--- src/rtl/cmp_seq_pkg.sv ---
// rtl/cmp_seq_pkg.sv - shared types and sizing helpers for the sequential comparator
package cmp_seq_pkg;

   typedef enum logic {
      IDLE = 1'b0,
      SCAN = 1'b1
   } state_t;

   function automatic int slices_width(input int ns);
      return $clog2(ns) + 1;
   endfunction

   function automatic bit width_ok(input int w);
      return (w % 2 == 0) && (w >= 2);
   endfunction

endpackage

--- src/rtl/comparator_2bit.sv ---
// rtl/comparator_2bit.sv - combinational 2-bit magnitude comparator slice
module comparator_2bit (
   input  logic A1,
   input  logic A0,
   input  logic B1,
   input  logic B0,
   output logic G,
   output logic E,
   output logic L
);

   logic hi_eq;

   assign hi_eq = ~(A1 ^ B1);
   assign G = (A1 & ~B1) | (hi_eq & A0 & ~B0);
   assign L = (~A1 & B1) | (hi_eq & ~A0 & B0);
   assign E = hi_eq & ~(A0 ^ B0);

endmodule

--- src/rtl/cmp_seq_ctrl.sv ---
// rtl/cmp_seq_ctrl.sv - MSB-first pairwise comparator sequencer with early exit
module cmp_seq_ctrl
   import cmp_seq_pkg::*;
#(
   parameter int WIDTH = 8
) (
   input  logic                                   clk,
   input  logic                                   rst_n,
   input  logic                                   start,
   input  logic [WIDTH-1:0]                       A,
   input  logic [WIDTH-1:0]                       B,
   output logic                                   busy,
   output logic                                   done,
   output logic                                   G,
   output logic                                   E,
   output logic                                   L,
   output logic [slices_width(WIDTH/2)-1:0]       slices
);

   localparam int NS = WIDTH / 2;
   localparam int SW = slices_width(NS);
   localparam int IW = (NS > 1) ? $clog2(NS) : 1;

   if (!width_ok(WIDTH)) begin : g_width_check
      $error("cmp_seq_ctrl: WIDTH must be even and at least 2");
   end

   state_t           state, state_nx;
   logic [IW-1:0]    idx, idx_nx;
   logic [WIDTH-1:0] a_q, b_q;
   logic [1:0]       a_pair, b_pair;
   logic             cg, ce, cl;
   logic             fin;
   logic             load;

   assign a_pair = a_q[{idx, 1'b0} +: 2];
   assign b_pair = b_q[{idx, 1'b0} +: 2];

   comparator_2bit u_slice (
      .A1 (a_pair[1]),
      .A0 (a_pair[0]),
      .B1 (b_pair[1]),
      .B0 (b_pair[0]),
      .G  (cg),
      .E  (ce),
      .L  (cl)
   );

   assign busy = (state == SCAN);
   assign load = (state == IDLE) && start;

   // An equal pair at idx 0 ends the scan; the slice already reports 010 there.
   always_comb begin
      state_nx = state;
      idx_nx   = idx;
      fin      = 1'b0;
      case (state)
         IDLE: begin
            if (start) begin
               state_nx = SCAN;
               idx_nx   = IW'(NS - 1);
            end
         end
         SCAN: begin
            if (!ce || idx == '0) begin
               fin      = 1'b1;
               state_nx = IDLE;
            end else begin
               idx_nx = idx - IW'(1);
            end
         end
         default: state_nx = IDLE;
      endcase
   end

   always_ff @(posedge clk or negedge rst_n) begin
      if (!rst_n) begin
         state  <= IDLE;
         idx    <= '0;
         a_q    <= '0;
         b_q    <= '0;
         done   <= 1'b0;
         G      <= 1'b0;
         E      <= 1'b0;
         L      <= 1'b0;
         slices <= '0;
      end else begin
         state <= state_nx;
         idx   <= idx_nx;
         done  <= fin;
         if (load) begin
            a_q <= A;
            b_q <= B;
         end
         if (fin) begin
            G      <= cg;
            E      <= ce;
            L      <= cl;
            slices <= SW'(NS) - SW'(idx);
         end
      end
   end

endmodule
--- config.mk ---
export PLATFORM = asap7
export DESIGN_NAME = cmp_seq_ctrl
export DESIGN_NICKNAME = d
export VERILOG_FILES = /design/src/rtl/cmp_seq_pkg.sv /design/src/rtl/comparator_2bit.sv /design/src/rtl/cmp_seq_ctrl.sv
export SDC_FILE = /design/constraint.sdc
export NUM_CORES = 1
export LEC_CHECK = 0
export BUFFER_PORTS_ARGS = -buffer_cell BUFx2_ASAP7_75t_R
export CAP_MARGIN = 10
export CORE_MARGIN = 1
export CORE_UTILIZATION = 41
export CORNER = BC
export DETAILED_ROUTE_END_ITERATION = 10
export SETUP_SLACK_MARGIN = 2.0
export SLEW_MARGIN = 20
export SYNTH_ARGS = -nofsm -noshare
export SYNTH_HDL_FRONTEND = slang
export SYNTH_SLANG_ARGS = --single-unit
--- constraint.sdc ---
# times in ps, capacitances in fF
create_clock -name clk -period 295 [get_ports clk]
set_input_delay 44.25 -clock clk [delete_from_list [all_inputs] [get_ports clk]]
set_output_delay 44.25 -clock clk [all_outputs]
set_load 0.5 [all_outputs]
-- After elaboration in Yosys (flattened, before gate mapping)
Index checks and enable logic that the tools add are counted.
- muxes and demuxes: 8
- eq/ne operators: 2
- shift-type cells: 2
- $mul: 0
- magnitude comparators: 0
- bitwise operators: 18
- reduce and logical (&&, ||, !) cells: 5
- add/subtract/negate cells: 2
- divide/modulo/power cells: 0
- operators with widths (cell ; number):
    8-bit by 4-bit variable part select with 2-bit output ; 2
    1-bit AND ; 7
    1-bit inverter ; 7
    1-bit 2-to-1 mux ; 4
    2-bit 2-to-1 mux ; 2
    2-bit != test, second input constant ; 2
    2-bit one-hot mux with 2 select lines ; 1
    3-bit by 2-bit subtractor with 3-bit output, first input constant ; 1
    2-bit zero test ; 1
    1-bit OR ; 2
    1-bit one-hot mux with 2 select lines ; 1
    2-bit AND reduction ; 1
    2-bit by 1-bit subtractor with 2-bit output, second input constant ; 1
    1-bit XOR ; 2
    1-bit logical AND ; 1
    1-bit zero test ; 1
    1-bit logical OR ; 1
- memories kept: 0
- RAM bits: 0
- bits of input ports: 19
- logic and storage cells: 46
- ROM bits: 0
- register bits: 26
- output and inout bits: 8
- bits in latches: 0

-- Depth between registers and ports, before layout
- word-level depth: 8
- mapped depth: 7
- mapped depth without buffers: 6

-- By module
From an unflattened synthesis, not the netlist that was laid out.
- cell total of the unflattened synthesis: 139
- area total of the unflattened synthesis: 20.572 um^2
- by module, submodules not included (module ; instances ; seq. area each (um^2) ; area each (um^2) ; cells an instance):
    cmp_seq_ctrl ; 1 ; 9.856 ; 19.596 ; 130
    comparator_2bit ; 1 ; 0.000 ; 0.977 ; 9

-- Worst setup path before layout
No wires, ideal clock.
- path type: register -> register
- start: register idx[0]
- end: register slices[0]
- data required time: 280.1 ps
- cell stages (with the launch flop): 8
- setup time: 14.9 ps
- arrival time: 205.7 ps
- buffers on the path: 1
- setup slack: 74.4 ps
- path through: DFFASRHQNx1 > INVx3 > BUFx6f > AOI211x1 > AO221x1 > OA211x2 > NOR2x2 > AO221x1
- cells in the longest elaborated chain, start to end: 8
- ends and longest elaborated chain (item ; line ; RTL):
    from (decl) ; cmp_seq_ctrl.sv:29 ; logic [IW-1:0] idx, idx_nx;
    from (signal assigned) ; cmp_seq_ctrl.sv:89 ; idx <= idx_nx;
    8-bit by 4-bit variable part select with 2-bit output (on tied branches) ; cmp_seq_ctrl.sv:36, cmp_seq_ctrl.sv:37 ;
    1-bit XOR (on tied branches) ; comparator_2bit.sv:14, comparator_2bit.sv:17 ;
    1-bit inverter (on tied branches) ; comparator_2bit.sv:14, comparator_2bit.sv:17 ;
    1-bit AND ; comparator_2bit.sv:17 ; assign E = hi_eq & ~(A0 ^ B0);
    1-bit zero test ; cmp_seq_ctrl.sv:65 ; if (!ce || idx == '0) begin
    1-bit logical OR ; cmp_seq_ctrl.sv:65 ;
    1-bit 2-to-1 mux ; cmp_seq_ctrl.sv:65 ;
    1-bit 2-to-1 mux ; cmp_seq_ctrl.sv:57 ; case (state)
    to (signal assigned) ; cmp_seq_ctrl.sv:99 ; slices <= SW'(NS) - SW'(idx);
    to (decl) ; cmp_seq_ctrl.sv:17 ; output logic [slices_width(WIDTH/2)-1:0] slices
Several ways; a longest one is shown, not always the timed one.
A chain may end at the register's enable or synchronous reset.

-- Final worst setup path
- start: register idx[0]
- end: register slices[1]
Same word-level chain as after synthesis.

==> flow_summary.json <==
{
  "outcome": "completed",
  "power_frac_clock_pct": 7.4,
  "routed_wl_um": 367,
  "slowest_delay_ps": 61,
  "drt_first_iter_violations": 38,
  "slew_headroom_pct": 60.1,
  "ctsHoldBuffers": 0,
  "tritoncts.num_buffers": 3,
  "power_frac_comb_pct": 56.9,
  "critical_path.n_buffers_inverters": 1,
  "gpl.final_weighted_congestion": 0.491,
  "synthesis.instances": 132,
  "design.final.nets": 204,
  "htreeDepth": 1,
  "final_number_of_max_transition_violations": 0,
  "cts_tree": "done",
  "setup_ws_ps": 51.4,
  "first_global_vias": 1371,
  "core_area_um2": 50.0,
  "maximum_clock_frequency_mhz": 4100,
  "vdd_ir_drop_max_uv": 4820,
  "worst_setup_hold_path_clk_slew_ps": 34,
  "antenna_left": 0,
  "yosys.area.top_type": "DFFASRHQNx1",
  "die_height_um": 9.20,
  "ios": 27,
  "crit_arrival_ps": 269,
  "pwr-share-seq_pct": 35.6,
  "cp_top_family": "compound AO/OA/AOI/OAI gates",
  "proportion_of_synthesized_flip_flops_having_asynchronous_set_or_reset_pct": 100,
  "setup_violations": 0,
  "grt_max_degree": 27,
  "post_synth.cell_area_avg_um2": 0.161,
  "dieArea_um2": 84.6,
  "dominantRegCellSynth": "DFFASRHQNx1",
  "switching_portion_of_total_power_pct": 41.5,
  "power_switching_uw": 326,
  "synth-seq-cells": 26,
  "slowest_stage": "DFFASRHQNx1",
  "post-synth-top-count-cell": "DFFASRHQNx1",
  "cp.required_ps": 321,
  "route.detailed.vias_per_inst": 5.78,
  "synth.top_cells.by_area": "DFFASRHQNx1, AO211x2, NAND2x1",
  "min_period_ps": 244,
  "ctsRootBufferMaster": "BUFx2",
  "crit_path_capture_type": "register",
  "timing.clock.skew_ps": 4.07,
  "grt.overflow.total": 0,
  "synth_top_area_share_pct": 46.4,
  "wire_per_inst_um": 1.56,
  "cts.sinks": 26,
  "clkLatencyLatePin_ps": 38,
  "min_period_over_period_pct": 82.6,
  "p_per_area_nw_per_um2": 30500,
  "placed_cell_area_um2": 25.4,
  "post_synth_instance_area_um2": 21.2,
  "p_total_uw": 784,
  "grt_first_pass_wirelength_um": 621,
  "synth_sequential_area_ratio_pct": 46.4,
  "cts_max_path_buffers": 2,
  "place_inst": 232,
  "drcViolationCount": 0,
  "worstPathCellList": "BUFx3 -> AND2x2 -> AO211x2 -> AO221x1 -> OA211x2 -> NOR2x2 -> OA22x2",
  "timing.hold.worst.class": "input pin to async pin",
  "dp_hpwl_um": 284,
  "timing.setup.critical_path_class": "register to register",
  "fp.dieW_um": 9.20,
  "synth.cells.most_frequent": "DFFASRHQNx1, NAND2x1, AO21x1",
  "synth.yosys.warnings": 1,
  "drive_gt1_share_pct": 37.5,
  "area_grow_syn2layout_pct": 21.1,
  "hold_violation_count_in_the_final_report": 0,
  "postCtsSetupRepairBufs": 0,
  "detail_route.wirelength.m2_um": 145,
  "overall_fraction_of_global_route_tracks_in_use_pct": 5.62,
  "ys_types": 25,
  "fin_setup_tns_ps": 0,
  "first_pass_iters": 3,
  "io_buffer_count": 26,
  "finalInstanceArea_um2": 25.7,
  "max_cap_violations": 0,
  "routed_length_on_m4_um": 19,
  "dp_slack_ps": 58.3,
  "worstMarginPinSlew_ps": 128,
  "m3_wirelength_from_detailed_routing_um": 188,
  "worst-path-max-fanout": 10,
  "cellLeakagePower_nw": 10.6,
  "floorplan.initialDensity_pct": 42.5,
  "detailroute.via_count": 1363,
  "std_cell_rows": 26,
  "antenna-diode-count": 0,
  "grt_setup_unrepaired": "no",
  "ctsResizeCount": 0,
  "fin_cells": 236,
  "internal-power_uw": 458,
  "crit_path_start_kind": "register"
}
cells in the final DEF (no fill, tap or decap), types with 2 or more instances in the layout:
master       instances
AOI21x1              4
INVx3                2
NOR2x1               8
OAI21x1              3
BUFx3                4
DFFASRHQNx1         26
AO211x2              8
AO21x1              13
AOI211x1             5
OA211x2              2
OA21x2              12
AO221x1              3
TIEHIx1             26
AND2x2               8
INVx1                9
NAND2x1             14
BUFx2               29
power by group through the flow:
stage                     logic [mW]  clock network, mW  registers, mW
after floorplan                0.396                  0          0.280
after global placement         0.441                  0          0.284
after detailed placement       0.448                  0          0.285
after CTS                      0.449             0.0602          0.281
after global routing           0.468             0.0626          0.284
final                          0.446             0.0583          0.279
layer usage:
layer,vias to the layer above,GRT usage [%],part of all wire (%)
M1,535,-,-
M2,756,12.0,40
M3,57,11.6,51
M4,15,1.57,5.2
M5,0,2.19,3.8
M6,0,0,0
M7,-,0,0
kinds of logic after synthesis:
family | share of synthesized area [%]
flip-flops | 46.4
AO/OA/AOI/OAI | 33.1
other | 0.206
buffers and inverters | 5.28
AND/OR/NAND/NOR | 15.0
stage by stage:
stage / util [%] / hold slack (ps)
CTS: 51.4 / 13.7
global route: 51.4 / 11.9
global placement: 50.8 / 38.0
floorplan: - / 27.3
finish: 51.4 / 12.1
detailed placement: 50.8 / 38.6
sequential cells by signal, indices dropped and copies added (netlist names):
name	cells
b_q	8
E	1
busy	1
done	1
a_q	8
L	1
slices	3
idx	2
G	1
area by class of cell:
cell class / count / area, um^2
flip-flops and latches: 26 / 9.86
clock inverters: 1 / 0.0729
well taps: 52 / 1.52
fillers: 268 / 24.3
multi-input cells: 88 / 10.2
tie cells: 26 / 1.14
clock buffers: 3 / 0.219
inverters: 10 / 0.467
repair buffers: 30 / 2.25
final timing paths:
path	cells after the start	slack, ps	startpoint	endpoint
min in group clk	2	15	B[5]	b_q[5]$_DFFE_PN0P_
worst max register to register	7	51	idx[0]$_DFFE_PN0P_	slices[1]$_DFFE_PN0P_
worst min-delay path	1	12	rst_n	a_q[6]$_DFFE_PN0P_
worst max-delay path	7	51	idx[0]$_DFFE_PN0P_	slices[1]$_DFFE_PN0P_
worst min register to register	1	39	L$_DFFE_PN0P_	L$_DFFE_PN0P_
max in group asynchronous	1	262	rst_n	L$_DFFE_PN0P_
Power figures use the tool's default switching activity.
